===== src/rtl/fetch_prefetch_queue_if.sv =====
// Fetch front-end bus: instruction-memory request/response, redirect/halt
// controls and the decode-side valid/ready handshake.
interface fetch_prefetch_queue_if #(
   parameter int unsigned DATA_W = 16,
   parameter int unsigned ADDR_W = 16,
   parameter int unsigned DEPTH  = 4
);
   localparam int unsigned CNT_W = $clog2(DEPTH) + 1;

   logic              imem_req_valid;
   logic              imem_req_ready;
   logic [ADDR_W-1:0] imem_req_addr;
   logic              imem_rsp_valid;
   logic [DATA_W-1:0] imem_rsp_data;
   logic              redirect;
   logic [ADDR_W-1:0] redirect_pc;
   logic              halt;
   logic              dec_valid;
   logic              dec_ready;
   logic [DATA_W-1:0] dec_instr;
   logic [ADDR_W-1:0] dec_pc;
   logic [ADDR_W-1:0] dec_pc_next;
   logic [CNT_W-1:0]  count;
   logic              proto_err;

   // Fetch unit side
   modport master (
      output imem_req_valid, imem_req_addr,
      input  imem_req_ready, imem_rsp_valid, imem_rsp_data,
      input  redirect, redirect_pc, halt,
      output dec_valid, dec_instr, dec_pc, dec_pc_next, count, proto_err,
      input  dec_ready
   );

   // Memory / pipeline side
   modport slave (
      input  imem_req_valid, imem_req_addr,
      output imem_req_ready, imem_rsp_valid, imem_rsp_data,
      output redirect, redirect_pc, halt,
      input  dec_valid, dec_instr, dec_pc, dec_pc_next, count, proto_err,
      output dec_ready
   );
endinterface


===== src/rtl/fetch_prefetch_queue.sv =====
// Instruction prefetch queue: issues in-order fetches against a variable
// latency memory, tags each request with its PC and buffers returned
// instructions for decode. Redirect flushes and drops in-flight responses.
module fetch_prefetch_queue #(
   parameter int unsigned       DATA_W   = 16,
   parameter int unsigned       ADDR_W   = 16,
   parameter int unsigned       DEPTH    = 4,
   parameter int unsigned       PC_INC   = 2,
   parameter logic [ADDR_W-1:0] RESET_PC = '0
) (
   input logic                    clk,
   input logic                    rst_n,
   fetch_prefetch_queue_if.master bus
);
   localparam int unsigned IDX_W = $clog2(DEPTH);
   localparam int unsigned CNT_W = IDX_W + 1;
   localparam int unsigned SUM_W = CNT_W + 1;

   logic [ADDR_W-1:0] fetch_pc_q, fetch_pc_d;
   logic [CNT_W-1:0]  outst_q, outst_d;
   logic [CNT_W-1:0]  drop_q, drop_d;
   logic [CNT_W-1:0]  wr_ptr_q, wr_ptr_d;
   logic [CNT_W-1:0]  rd_ptr_q, rd_ptr_d;
   logic [IDX_W-1:0]  tag_wr_q, tag_wr_d;
   logic [IDX_W-1:0]  tag_rd_q, tag_rd_d;
   logic              proto_err_q, proto_err_d;
   logic [DATA_W-1:0] instr_q [DEPTH];
   logic [ADDR_W-1:0] pc_q    [DEPTH];
   logic [ADDR_W-1:0] tag_q   [DEPTH];

   logic [CNT_W-1:0]  count_c;
   logic              credit_ok_c;
   logic              req_valid_c;
   logic              issue_c;
   logic              rsp_ok_c;
   logic              rsp_bad_c;
   logic              dec_valid_c;
   logic              push_c;
   logic              pop_c;

   // Occupancy, credit check and handshake qualifiers
   always_comb begin
      count_c     = wr_ptr_q - rd_ptr_q;
      credit_ok_c = (SUM_W'(count_c) + SUM_W'(outst_q)) < SUM_W'(DEPTH);
      req_valid_c = rst_n & ~bus.halt & ~bus.redirect & credit_ok_c;
      issue_c     = req_valid_c & bus.imem_req_ready;
      rsp_ok_c    = bus.imem_rsp_valid & (outst_q != '0);
      rsp_bad_c   = bus.imem_rsp_valid & (outst_q == '0);
      dec_valid_c = (count_c != '0);
      push_c      = rsp_ok_c & (drop_q == '0) & ~bus.redirect;
      pop_c       = dec_valid_c & bus.dec_ready & ~bus.redirect;
   end

   // Next-state for PC, credit counters and queue/tag pointers
   always_comb begin
      fetch_pc_d  = fetch_pc_q;
      outst_d     = outst_q + CNT_W'(issue_c) - CNT_W'(rsp_ok_c);
      drop_d      = drop_q;
      wr_ptr_d    = wr_ptr_q;
      rd_ptr_d    = rd_ptr_q;
      tag_wr_d    = tag_wr_q + IDX_W'(issue_c);
      tag_rd_d    = tag_rd_q + IDX_W'(rsp_ok_c);
      proto_err_d = proto_err_q | rsp_bad_c;
      if (bus.redirect) begin
         // every request still in flight belongs to the abandoned path
         fetch_pc_d = bus.redirect_pc;
         drop_d     = drop_q + outst_q - CNT_W'(rsp_ok_c);
         wr_ptr_d   = '0;
         rd_ptr_d   = '0;
      end else begin
         if (issue_c) fetch_pc_d = fetch_pc_q + ADDR_W'(PC_INC);
         if (rsp_ok_c && (drop_q != '0)) drop_d = drop_q - CNT_W'(1);
         if (push_c) wr_ptr_d = wr_ptr_q + CNT_W'(1);
         if (pop_c) rd_ptr_d = rd_ptr_q + CNT_W'(1);
      end
   end

   // Control state registers
   always_ff @(posedge clk or negedge rst_n) begin
      if (!rst_n) begin
         fetch_pc_q  <= RESET_PC;
         outst_q     <= '0;
         drop_q      <= '0;
         wr_ptr_q    <= '0;
         rd_ptr_q    <= '0;
         tag_wr_q    <= '0;
         tag_rd_q    <= '0;
         proto_err_q <= 1'b0;
      end else begin
         fetch_pc_q  <= fetch_pc_d;
         outst_q     <= outst_d;
         drop_q      <= drop_d;
         wr_ptr_q    <= wr_ptr_d;
         rd_ptr_q    <= rd_ptr_d;
         tag_wr_q    <= tag_wr_d;
         tag_rd_q    <= tag_rd_d;
         proto_err_q <= proto_err_d;
      end
   end

   // Queue storage and in-order PC tag FIFO
   always_ff @(posedge clk or negedge rst_n) begin
      if (!rst_n) begin
         for (int i = 0; i < DEPTH; i++) begin
            instr_q[i] <= '0;
            pc_q[i]    <= '0;
            tag_q[i]   <= '0;
         end
      end else begin
         if (push_c) begin
            instr_q[wr_ptr_q[IDX_W-1:0]] <= bus.imem_rsp_data;
            pc_q[wr_ptr_q[IDX_W-1:0]]    <= tag_q[tag_rd_q];
         end
         if (issue_c) tag_q[tag_wr_q] <= fetch_pc_q;
      end
   end

   assign bus.imem_req_valid = req_valid_c;
   assign bus.imem_req_addr  = fetch_pc_q;
   assign bus.dec_valid      = dec_valid_c;
   assign bus.dec_instr      = instr_q[rd_ptr_q[IDX_W-1:0]];
   assign bus.dec_pc         = pc_q[rd_ptr_q[IDX_W-1:0]];
   assign bus.dec_pc_next    = pc_q[rd_ptr_q[IDX_W-1:0]] + ADDR_W'(PC_INC);
   assign bus.count          = count_c;
   assign bus.proto_err      = proto_err_q;
endmodule

===== src/flat_wrapper.sv =====
// flat-port wrapper written by rule: the top's interface ports become plain ports
module fetch_prefetch_queue_flat 
#(
   parameter int unsigned       DATA_W   = 16,
   parameter int unsigned       ADDR_W   = 16,
   parameter int unsigned       DEPTH    = 4,
   parameter int unsigned       PC_INC   = 2,
   parameter logic [ADDR_W-1:0] RESET_PC = '0
)
  (clk, rst_n, bus_imem_req_valid, bus_imem_req_addr, bus_imem_req_ready, bus_imem_rsp_valid, bus_imem_rsp_data, bus_redirect, bus_redirect_pc, bus_halt, bus_dec_valid, bus_dec_instr, bus_dec_pc, bus_dec_pc_next, bus_count, bus_proto_err, bus_dec_ready);
  fetch_prefetch_queue_if #(.DATA_W(DATA_W), .ADDR_W(ADDR_W), .DEPTH(DEPTH)) bus_i ();
  input logic clk;
  input logic rst_n;
  output wire logic [$bits(bus_i.imem_req_valid)-1:0] bus_imem_req_valid;
  output wire logic [$bits(bus_i.imem_req_addr)-1:0] bus_imem_req_addr;
  input wire logic [$bits(bus_i.imem_req_ready)-1:0] bus_imem_req_ready;
  input wire logic [$bits(bus_i.imem_rsp_valid)-1:0] bus_imem_rsp_valid;
  input wire logic [$bits(bus_i.imem_rsp_data)-1:0] bus_imem_rsp_data;
  input wire logic [$bits(bus_i.redirect)-1:0] bus_redirect;
  input wire logic [$bits(bus_i.redirect_pc)-1:0] bus_redirect_pc;
  input wire logic [$bits(bus_i.halt)-1:0] bus_halt;
  output wire logic [$bits(bus_i.dec_valid)-1:0] bus_dec_valid;
  output wire logic [$bits(bus_i.dec_instr)-1:0] bus_dec_instr;
  output wire logic [$bits(bus_i.dec_pc)-1:0] bus_dec_pc;
  output wire logic [$bits(bus_i.dec_pc_next)-1:0] bus_dec_pc_next;
  output wire logic [$bits(bus_i.count)-1:0] bus_count;
  output wire logic [$bits(bus_i.proto_err)-1:0] bus_proto_err;
  input wire logic [$bits(bus_i.dec_ready)-1:0] bus_dec_ready;
  assign bus_imem_req_valid = bus_i.imem_req_valid;
  assign bus_imem_req_addr = bus_i.imem_req_addr;
  assign bus_i.imem_req_ready = bus_imem_req_ready;
  assign bus_i.imem_rsp_valid = bus_imem_rsp_valid;
  assign bus_i.imem_rsp_data = bus_imem_rsp_data;
  assign bus_i.redirect = bus_redirect;
  assign bus_i.redirect_pc = bus_redirect_pc;
  assign bus_i.halt = bus_halt;
  assign bus_dec_valid = bus_i.dec_valid;
  assign bus_dec_instr = bus_i.dec_instr;
  assign bus_dec_pc = bus_i.dec_pc;
  assign bus_dec_pc_next = bus_i.dec_pc_next;
  assign bus_count = bus_i.count;
  assign bus_proto_err = bus_i.proto_err;
  assign bus_i.dec_ready = bus_dec_ready;
  fetch_prefetch_queue #(.DATA_W(DATA_W), .ADDR_W(ADDR_W), .DEPTH(DEPTH), .PC_INC(PC_INC), .RESET_PC(RESET_PC)) u_core (.clk(clk), .rst_n(rst_n), .bus(bus_i));
endmodule

===== config.mk =====
export PLATFORM = asap7
export DESIGN_NAME = fetch_prefetch_queue_flat
export DESIGN_NICKNAME = d
export VERILOG_FILES = /design/src/rtl/fetch_prefetch_queue_if.sv /design/src/rtl/fetch_prefetch_queue.sv /design/src/flat_wrapper.sv
export SDC_FILE = /design/constraint.sdc
export NUM_CORES = 1
export LEC_CHECK = 0
export ABC_AREA = 1
export BUFFER_PORTS_ARGS = -buffer_cell BUFx2_ASAP7_75t_R
export CORE_MARGIN = 1
export CORE_UTILIZATION = 30
export CORNER = WC
export CTS_CLUSTER_SIZE = 14
export DETAILED_ROUTE_END_ITERATION = 7
export PLACE_DENSITY = 0.48
export RECOVER_POWER = 50
export SKIP_CTS_REPAIR_TIMING = 1
export SYNTH_ARGS = -nofsm -noshare
export SYNTH_HDL_FRONTEND = slang
export SYNTH_SLANG_ARGS = --single-unit

===== constraint.sdc =====
# times in ps, capacitances in fF
create_clock -name clk -period 1781 [get_ports clk]
set_input_delay 89.05 -clock clk [delete_from_list [all_inputs] [get_ports clk]]
set_output_delay 89.05 -clock clk [all_outputs]
set_load 0.5 [all_outputs]

==> results of run 1 <==
==> stage by stage <==
stage / instance area [um^2] / std cells / util / total power [mW] / setup slack [ps]
CTS: 197 / 1643 / 0.347 / 0.536 / 781
finish: 199 / 1674 / 0.350 / 0.532 / 794
floorplan: 182 / 1397 / - / 0.382 / 1021
global route: 199 / 1674 / 0.350 / 0.557 / 741
detailed placement: 191 / 1620 / 0.335 / 0.432 / 856
global placement: 191 / 1620 / 0.335 / 0.431 / 868
==> cell type report <==
type | instances | area [um^2] | area share
clock inverters | 1 | 0.350 | 0.00176
clock buffers | 22 | 6.37 | 0.0320
repair buffers | 158 | 11.5 | 0.0580
inverters | 101 | 4.51 | 0.0226
tie cells | 225 | 9.84 | 0.0494
multi-input cells | 766 | 76.2 | 0.382
well taps | 176 | 5.13 | 0.0258
flip-flops and latches | 225 | 85.3 | 0.428
==> report_power, final <==
| group | internal, mW | switching (mW) | total [mW] | leakage [nW] |
|---|---|---|---|---|
| Combinational | 0.123 | 0.108 | 0.233 | 1050 |
| Sequential | 0.168 | 0.0272 | 0.196 | 637 |
| Clock | 0.0594 | 0.0438 | 0.103 | 142 |
==> final timing paths <==
kind / startpoint / end / slack, ps
max: u_core.rd_ptr_q[0]$_DFFE_PN0P_ / bus_dec_pc_next[15] / 794
min: bus_redirect_pc[9] / u_core.bus.imem_req_addr[9]$_DFFE_PN0P_ / 16
max reg2reg: u_core.rd_ptr_q[1]$_DFFE_PN0P_ / u_core.tag_q[16]$_DFFE_PN0P_ / 845
min reg2reg: u_core.drop_q[2]$_DFFE_PN0P_ / u_core.drop_q[2]$_DFFE_PN0P_ / 96
max in group asynchronous: rst_n / u_core.pc_q[6]$_DFFE_PN0P_ / 1200
min in group asynchronous: rst_n / u_core.instr_q[25]$_DFFE_PN0P_ / 62
==> layer usage <==
metal,up-vias,GRT usage,share of wire
M1,4257,-,-
M3,437,0.122,0.45
M7,-,0,0
M5,2,0.00877,0.018
M2,6638,0.174,0.47
M4,56,0.0156,0.065
M6,0,0,0.0016
==> flip-flops by register name, summed over array words and instances (netlist names) <==
name,count
u_core.outst_q,3
u_core.tag_wr_q,2
u_core.instr_q,64
u_core.tag_q,64
u_core.tag_rd_q,2
u_core.bus.proto_err,1
u_core.bus.imem_req_addr,16
u_core.drop_q,3
u_core.wr_ptr_q,3
u_core.pc_q,64
u_core.rd_ptr_q,3
==> cell usage in the layout, fill, tap and decap left out, drive strengths merged <==
cell type,instances
AO221,28
AO32,1
TIEHI,225
OR3,7
CKINVDC,1
XOR2,29
NOR2,167
AND3,16
AND2,24
NAND2,113
OAI21,14
OR4,1
AOI21,28
AOI22,13
XNOR2,3
AO21,234
NAND3,5
INV,101
NOR3,4
AO22,2
MAJ,1
BUF,180
AOI221,2
FA,3
OA21,70
AND4,1
DFFASRHQN,225
==> worst reg2reg max path: cells and delay by family, from the launching register on <==
kind	cells	stage delay [ps]
and+or+nand+nor	4	231
buffers and inverters	2	204
DFF	1	164
adders and majority gates	1	162
AOI/OAI and AO/OA	3	139
==> logic make-up after synthesis <==
group,share of synthesized area
xor gates and xnor gates,0.0300
other,0.000254
adders and majority gates,0.00432
AOI/OAI and AO/OA,0.228
buffers and inverters,0.0620
and+or+nand+nor,0.180
DFF,0.495
==> impl_metrics.toml, run 1 <==
[worst_setup_path]
cp.arrival_ps = 898
path_buf_inv = 3
crit_fanout = 25
slowest_stage = "DFFASRHQNx1"
rr_worst_depth = 10
crit_chain = "INVx3, BUFx2, NOR2x1, OAI21x1, NAND2x2, NAND2x2, NOR3x1, NAND3x2, NOR3x1, NAND3x1, XOR2x1, BUFx2"
cp.depth = 12
critical-path-top-delay-family = "buffers and inverters"
crit_path_start_kind = "flip-flop"
cp-end-kind = "output pin"
critical_path.max_stage_delay_ps = 155
crit_required_ps = 1692
path_class = "reg2out"

[timing]
fin_hold_ws_ps = 16.3
min_period_over_period = 0.554
tightest_slew_ps = 552
setup-violations-final = 0
slew_headroom = -0.726
skew_ps = 12.1
period_needed_ps = 987
setup-tns-final_ps = 0
rsz0062_at_grt = "false"
max_freq_mhz = 1010
final_hold_viol_count = 0
final_max_slew_viol_count = 308

[placement]
dp_hpwl_um = 2340
io_buffer_count = 108
place_congestion = 0.540

[clock_tree]
cts.sinks = 225
numCtsBuffers = 20
clock_latency_ps = 126
cts_tree = "built"
clkTransAtPathRegs_ps = 18
cts-root-buf = "BUFx8"
htree_levels = 1
cts_buffer_depth = 3

[synthesis]
synth-seq-cells = 225
ys_top_cells_by_count = "234 x AO21x1, 225 x DFFASRHQNx1, 166 x NOR2x1"
avgSynthCellArea_um2 = 0.147
yosysTopAreaCell = "DFFASRHQNx1"
post-synth-top-count-cell = "AO21x1"
synth.distinct_cells = 36
syn_inst = 1173
syn_area_um2 = 172
ys_async_sr_fraction = 1.00
yosysSeqAreaShare = 0.495
synth_top_area_share = 0.495
yosys_most_used_dff = "DFFASRHQNx1"
synth.area.top_cells = "DFFASRHQNx1 50%, AO21x1 12%, NOR2x1 8.4%"
synth_warnings = 1

[run]
cap_violations = 0

[route]
vias = 11400
drt-total-wl_um = 3670
drc = 0
firstDrtPassIters = 4
via_per_inst = 6.80
wl_m4_um = 239
avgRoutedWirePerCell_um = 2.19
wl_m3_um = 1650
drt-initial-drc-count = 235
wl_m2_um = 1710
drtAntennaViolNets = 0

[worst_hold_path]
worstHoldPathCells = 4
hold_class = "in2reg"

[final_layout]
final_net_count = 1539
syn2layout_area_growth_pct = 15.7
diodes = 0
drive_gt1_frac = 0.214
fill_cells = 2723

[global_route]
overflow = 0
globalRouteTotalUtil = 0.0653
grt_pass1_vias = 10400
grt_max_degree = 81
grt_pass1_wl_um = 5740

[power_and_ir_drop]
p_per_area_mw_per_mm2 = 2670
p_leak_nw = 1830
irDropWorstVdd_mv = 0.906

[floorplanning]
rows = 88
io_pins = 109
initial_utilization = 0.303
core_um2 = 568
fp.dieH_um = 26.0
die_area_um2 = 674
die_w_um = 26.0

[status]
status = "complete, but fails checks"
failed_checks = "slew limit"
(Power assumes the default switching activity.)
==> run 2: changes to the inputs <==
--- a/config.mk
+++ b/config.mk
@@ -5,14 +5,14 @@
 export SDC_FILE = /design/constraint.sdc
 export NUM_CORES = 1
 export LEC_CHECK = 0
-export ABC_AREA = 1
+export ABC_AREA = 0
 export BUFFER_PORTS_ARGS = -buffer_cell BUFx2_ASAP7_75t_R
 export CORE_MARGIN = 1
 export CORE_UTILIZATION = 30
 export CORNER = WC
 export CTS_CLUSTER_SIZE = 14
 export DETAILED_ROUTE_END_ITERATION = 7
-export PLACE_DENSITY = 0.48
+export PLACE_DENSITY = 0.49
 export RECOVER_POWER = 50
 export SKIP_CTS_REPAIR_TIMING = 1
 export SYNTH_ARGS = -nofsm -noshare
==> constraint.sdc (replaced) <==
# times in ps, capacitances in fF
create_clock -name clk -period 810 [get_ports clk]
set_input_delay 40.5 -clock clk [delete_from_list [all_inputs] [get_ports clk]]
set_output_delay 40.5 -clock clk [all_outputs]
set_load 0.5 [all_outputs]
==> run 2 against run 1 <==
The flow still finishes with violations (slew limit). Clock power up 120%. Sequential power rose by 120%. Die area up 2.9%. Cell area grew 3.9%. Core utilization up 0.40 points. Critical path depth decreased by 4. Clock skew is 2.7 ps higher. Non-clock buffer count up 57. Register-to-register slack worse by 780 ps. Largest power group unchanged.
==> impl_metrics.toml, run 2 <==
[clock_tree]
clock_latency_ps = 129
cts-root-buf = "BUFx8"
cts.sinks = 225
clkTransAtPathRegs_ps = 19
htree_levels = 1
numCtsBuffers = 20
cts_buffer_depth = 3
cts_tree = "built"

[power_and_ir_drop]
irDropWorstVdd_mv = 1.98
p_per_area_mw_per_mm2 = 5780
p_leak_nw = 2030

[synthesis]
synthAdderAreaFrac = 0.00419
yosys.area_share.simple = 0.189
yosysSeqAreaShare = 0.480
synth_top_area_share = 0.480
synth-seq-cells = 225
synth_xor_area_frac = 0.0236
ys_top_cells_by_count = "225 x DFFASRHQNx1, 195 x NAND2x1, 154 x AO21x1"
synth_warnings = 1
synth.area.top_cells = "DFFASRHQNx1 48%, NAND2x1 9.6%, OA21x2 8.6%"
syn_inst = 1242
ys_async_sr_fraction = 1.00
syn_area_um2 = 178
post-synth-top-count-cell = "DFFASRHQNx1"
yosys_most_used_dff = "DFFASRHQNx1"
yosysTopAreaCell = "DFFASRHQNx1"
synth.distinct_cells = 40
synth_compound_area_frac = 0.223
synth_comb_area_leader = "compound AO/OA/AOI/OAI gates"
avgSynthCellArea_um2 = 0.143

[placement]
dp_slack_ps = 94.3
dp_hpwl_um = 2390
place_inst = 1676
place_congestion = 0.538
io_buffer_count = 108

[route]
drt-total-wl_um = 3890
wl_m3_um = 1770
via_per_inst = 6.82
firstDrtPassIters = 4
drtAntennaViolNets = 0
wl_m2_um = 1770
vias = 12200
drt-initial-drc-count = 215
avgRoutedWirePerCell_um = 2.17
drc = 0
wl_m4_um = 271

[status]
failed_checks = "slew limit"
status = "complete, but fails checks"

[worst_setup_path]
crit_required_ps = 770
crit_chain = "BUFx3, BUFx10, NAND2x1, OA211x2, AO21x1, AND5x2, XOR2x1, BUFx2"
critical-path-top-delay-family = "buffers and inverters"
cp-end-kind = "output pin"
crit_path_start_kind = "flip-flop"
slowest_stage = "BUFx10"
critical_path.max_stage_delay_ps = 110
crit_fanout = 77
path_buf_inv = 3
cp.arrival_ps = 727
path_class = "reg2out"

[timing]
min_period_over_period = 0.947
setup-tns-final_ps = 0
rsz0062_at_grt = "false"
fin_hold_ws_ps = 1.08
period_needed_ps = 767
final_max_slew_viol_count = 197
max_freq_mhz = 1300
setup-violations-final = 0
slew_headroom = -0.792
final_hold_viol_count = 0
tightest_slew_ps = 574
fin_ws_ps = 42.9
skew_ps = 14.8

[global_route]
overflow = 0
grt_pass1_vias = 10800
grt_max_degree = 82
grt_pass1_wl_um = 5920
globalRouteTotalUtil = 0.0653

[floorplanning]
initial_utilization = 0.304
die_w_um = 26.3
core_um2 = 584
fp.dieH_um = 26.3
rows = 89
io_pins = 109
die_area_um2 = 693

[final_layout]
final_cell_mix = "225 x DFFASRHQNx1, 225 x TIEHIx1, 207 x BUFx2"
drive_gt1_frac = 0.329
reg_top3 = "u_core.instr_q (64), u_core.pc_q (64), u_core.tag_q (64)"
syn2layout_area_growth_pct = 16.5
diodes = 0
final_cells = 1787
utilization = 0.354
final_net_count = 1650

[run]
cap_violations = 0

[worst_hold_path]
hold_class = "in2reg"
==> run 2: cell count changes after synthesis, moves of 30 or more <==
cell     delta
INVx1      +30
NAND2x1    +90
NOR2x1     -92
OA211x2    +51
OA21x2     +80
AO21x1     -80
==> run 2: worst reg2reg max path, delay by kind of cell, from the launching register on <==
kind / cells / stage delay, ps
simple gates: 4 / 281
flops: 1 / 129
buf+inv: 3 / 126
fa+ha+maj: 1 / 86
compound gates: 2 / 82
==> run 2: cells by family (layout without fill, tap and decap cells) <==
kind of cell,after synthesis,after routing
xor+xnor,26,26
other cells,1,225
buf+inv,223,366
compound gates,395,395
simple gates,368,368
fa+ha+maj,4,4
flops,225,225
==> run 2: area by class of cell <==
| type | count | area (um^2) |
|---|---|---|
| well taps | 178 | 5.19 |
| clock inverters | 1 | 0.350 |
| inverters | 128 | 5.69 |
| fillers | 2808 | 377 |
| repair buffers | 215 | 16.1 |
| flip-flops and latches | 225 | 85.3 |
| tie cells | 225 | 9.84 |
| multi-input cells | 793 | 78.2 |
| clock buffers | 22 | 6.37 |
==> run 2: power by group <==
part           internal (mW)  switching (mW)
Clock                  0.131          0.0964
Combinational          0.296           0.235
Sequential             0.370          0.0669
==> run 2: final timing paths <==
kind,slack (ps),depth (start not counted),end,start
setup / recovery,43,8,bus_dec_pc_next[15],u_core.rd_ptr_q[1]$_DFFE_PN0P_
hold / removal,1,2,u_core.rd_ptr_q[0]$_DFFE_PN0P_,bus_redirect
setup reg to reg,64,10,u_core.tag_q[24]$_DFFE_PN0P_,u_core.wr_ptr_q[0]$_DFFE_PN0P_
hold reg to reg,102,2,u_core.instr_q[58]$_DFFE_PN0P_,u_core.instr_q[58]$_DFFE_PN0P_
max in group asynchronous,251,6,u_core.bus.imem_req_addr[8]$_DFFE_PN0P_,rst_n
min in group asynchronous,80,5,u_core.instr_q[36]$_DFFE_PN0P_,rst_n
==> run 2: per-layer routing <==
| metal | global-route usage | vias up | share of wire |
|---|---|---|---|
| M7 | 0 | - | 0 |
| M2 | 0.171 | 7093 | 0.46 |
| M1 | - | 4543 | - |
| M5 | 0.0107 | 0 | 0.017 |
| M6 | 0 | 0 | 0 |
| M3 | 0.124 | 493 | 0.46 |
| M4 | 0.0151 | 51 | 0.070 |
==> run 2: metrics by stage <==
stage	area, um^2	power [mW]
floorplan	187	0.868
global placement	194	0.969
detailed placement	194	0.971
CTS	201	1.20
global route	207	1.25
finish	207	1.20
==> run 3: changes to the inputs <==
==> constraint.sdc (replaced) <==
# times in ps, capacitances in fF
create_clock -name clk -period 810 [get_ports clk]
set_input_delay 40.5 -clock clk [delete_from_list [all_inputs] [get_ports clk]]
set_output_delay 40.5 -clock clk [all_outputs]
set_load 5 [all_outputs]
==> run 3 against run 2 <==
The run still ends with slew limit unresolved. Clock power about the same. Cell count is 0.45% higher. Hold slack better by 7.6 ps. Core utilization grew 0.18 points. First-iteration DRC count rose by 46%. Power up 8.6%. Highest routed layer unchanged. Routed wire length fell by 0.41%. Critical endpoint is now bus_dec_pc_next[12]. Via count grew 0.36%. Critical path depth unchanged. Clock skew fell by 2.6 ps. Flip-flop and latch count stayed put.
==> impl_metrics.toml, run 3 (same netlist as run 2, synthesis figures left out) <==
[worst_hold_path]
worstHoldPathCells = 4
hold_class = "in2reg"
hold_start = "bus_imem_rsp_valid"
hold_end = "u_core.bus.proto_err$_DFF_PN0_"

[final_layout]
final_net_count = 1658
reg_top3 = "u_core.instr_q (64), u_core.pc_q (64), u_core.tag_q (64)"
final_cell_mix = "225 x DFFASRHQNx1, 225 x TIEHIx1, 213 x BUFx2"
drive_gt1_frac = 0.333
syn2layout_area_growth_pct = 17.1
diodes = 0
stdcell_area_um2 = 208

[worst_setup_path]
ff2ff_setup_slack_ps = 90
critical-path-top-delay-family = "simple AND/OR/NAND/NOR gates"
startpoint = "u_core.rd_ptr_q[1]$_DFFE_PN0P_"
crit_path_start_kind = "flip-flop"
critical_path.max_stage_delay_ps = 112
path_class = "reg2out"
path_buf_inv = 2
cp.arrival_ps = 728
worst_r2r_endpoint = "u_core.bus.imem_req_addr[15]$_DFFE_PN0P_"
crit_fanout = 43
cp-end-kind = "output pin"
reg2reg_from = "u_core.wr_ptr_q[0]$_DFFE_PN0P_"
rr_worst_depth = 10
crit_chain = "BUFx3, OR2x2, OAI21x1, AO21x1, AND4x2, AND3x1, XOR2x2, BUFx2"
slowest_stage = "DFFASRHQNx1"
crit_required_ps = 770
cp.depth = 8

[run]
cap_violations = 0

[clock_tree]
clkTransAtPathRegs_ps = 19
htree_levels = 1
cts.sinks = 225
cts_buffer_depth = 3
cts-root-buf = "BUFx8"
numCtsBuffers = 20
clock_latency_ps = 126
cts_tree = "built"

[global_route]
grt_pass1_wl_um = 5930
grt_max_degree = 90
overflow = 0
globalRouteTotalUtil = 0.0654
grt_pass1_vias = 10500

[placement]
dp_hpwl_um = 2410
dp_slack_ps = 101
placed_area_um2 = 195
place_congestion = 0.536
io_buffer_count = 108

[timing]
skew_ps = 12.2
final_hold_viol_count = 0
period_needed_ps = 768
min_period_over_period = 0.949
max_freq_mhz = 1300
tightest_slew_ps = 633
final_max_slew_viol_count = 203
fin_hold_ws_ps = 8.64
setup-violations-final = 0
rsz0062_at_grt = "false"
fin_ws_ps = 41.6
slew_headroom = -0.979

[floorplanning]
die_w_um = 26.3
core_um2 = 584
rows = 89
fp.dieH_um = 26.3
die_area_um2 = 693
initial_utilization = 0.304
io_pins = 109

[power_and_ir_drop]
p_leak_nw = 2050
p_per_area_mw_per_mm2 = 6250
irDropWorstVdd_mv = 2.28

[route]
avgRoutedWirePerCell_um = 2.16
drc = 0
drtAntennaViolNets = 0
vias = 12200
drt-initial-drc-count = 313
drt-total-wl_um = 3870
firstDrtPassIters = 4
via_per_inst = 6.81

[status]
failed_checks = "slew limit"
status = "complete, but fails checks"
[run 3: worst min-delay path, cell delays in order]
cell,delay (ps)
BUFx2,23
BUFx2,31
BUFx2,29
AO21x1,30
[run 3: worst max-delay path by stage]
stage	endpoint	slack [ps]
floorplan	u_core.tag_q[10]$_DFFE_PN0P_	3
global placement	u_core.bus.imem_req_addr[15]$_DFFE_PN0P_	100
detailed placement	u_core.bus.imem_req_addr[15]$_DFFE_PN0P_	101
CTS	bus_dec_pc_next[15]	-11
global route	bus_dec_pc_next[15]	3
finish	bus_dec_pc_next[12]	42
[run 3: power by group]
part / switching (mW) / internal [mW]
clock network: 0.0960 / 0.133
logic: 0.336 / 0.299
registers: 0.0639 / 0.370
total: 0.496 / 0.802
[run 3: cell type report]
cell class,instances,area [um^2]
Clock buffer,22,6.47
Fill cell,2837,376
Inverter,128,5.69
Timing Repair Buffer,223,16.8
Clock inverter,1,0.321
Multi-Input combinational cell,793,78.5
Tie cell,225,9.84
Tap cell,178,5.19
Sequential cell,225,85.3
[run 3: per-stage QoR]
step	utilization	power (mW)	std cells	setup TNS [ps]
after global placement	0.334	1.07	1683	0
after detailed placement	0.334	1.07	1683	0
final	0.356	1.30	1795	0
after floorplan	-	0.972	1466	0
after CTS	0.346	1.30	1706	-11.5
after global routing	0.356	1.35	1795	0
[run 3: per-layer routing]
metal  part of all wire  global-route usage  routed length, um
M7                    0                   0                  0
M6                    0                   0                  0
M2                 0.45               0.174               1750
M5                0.018             0.00953                 69
M3                 0.45               0.121               1750
M4                0.078              0.0165                301
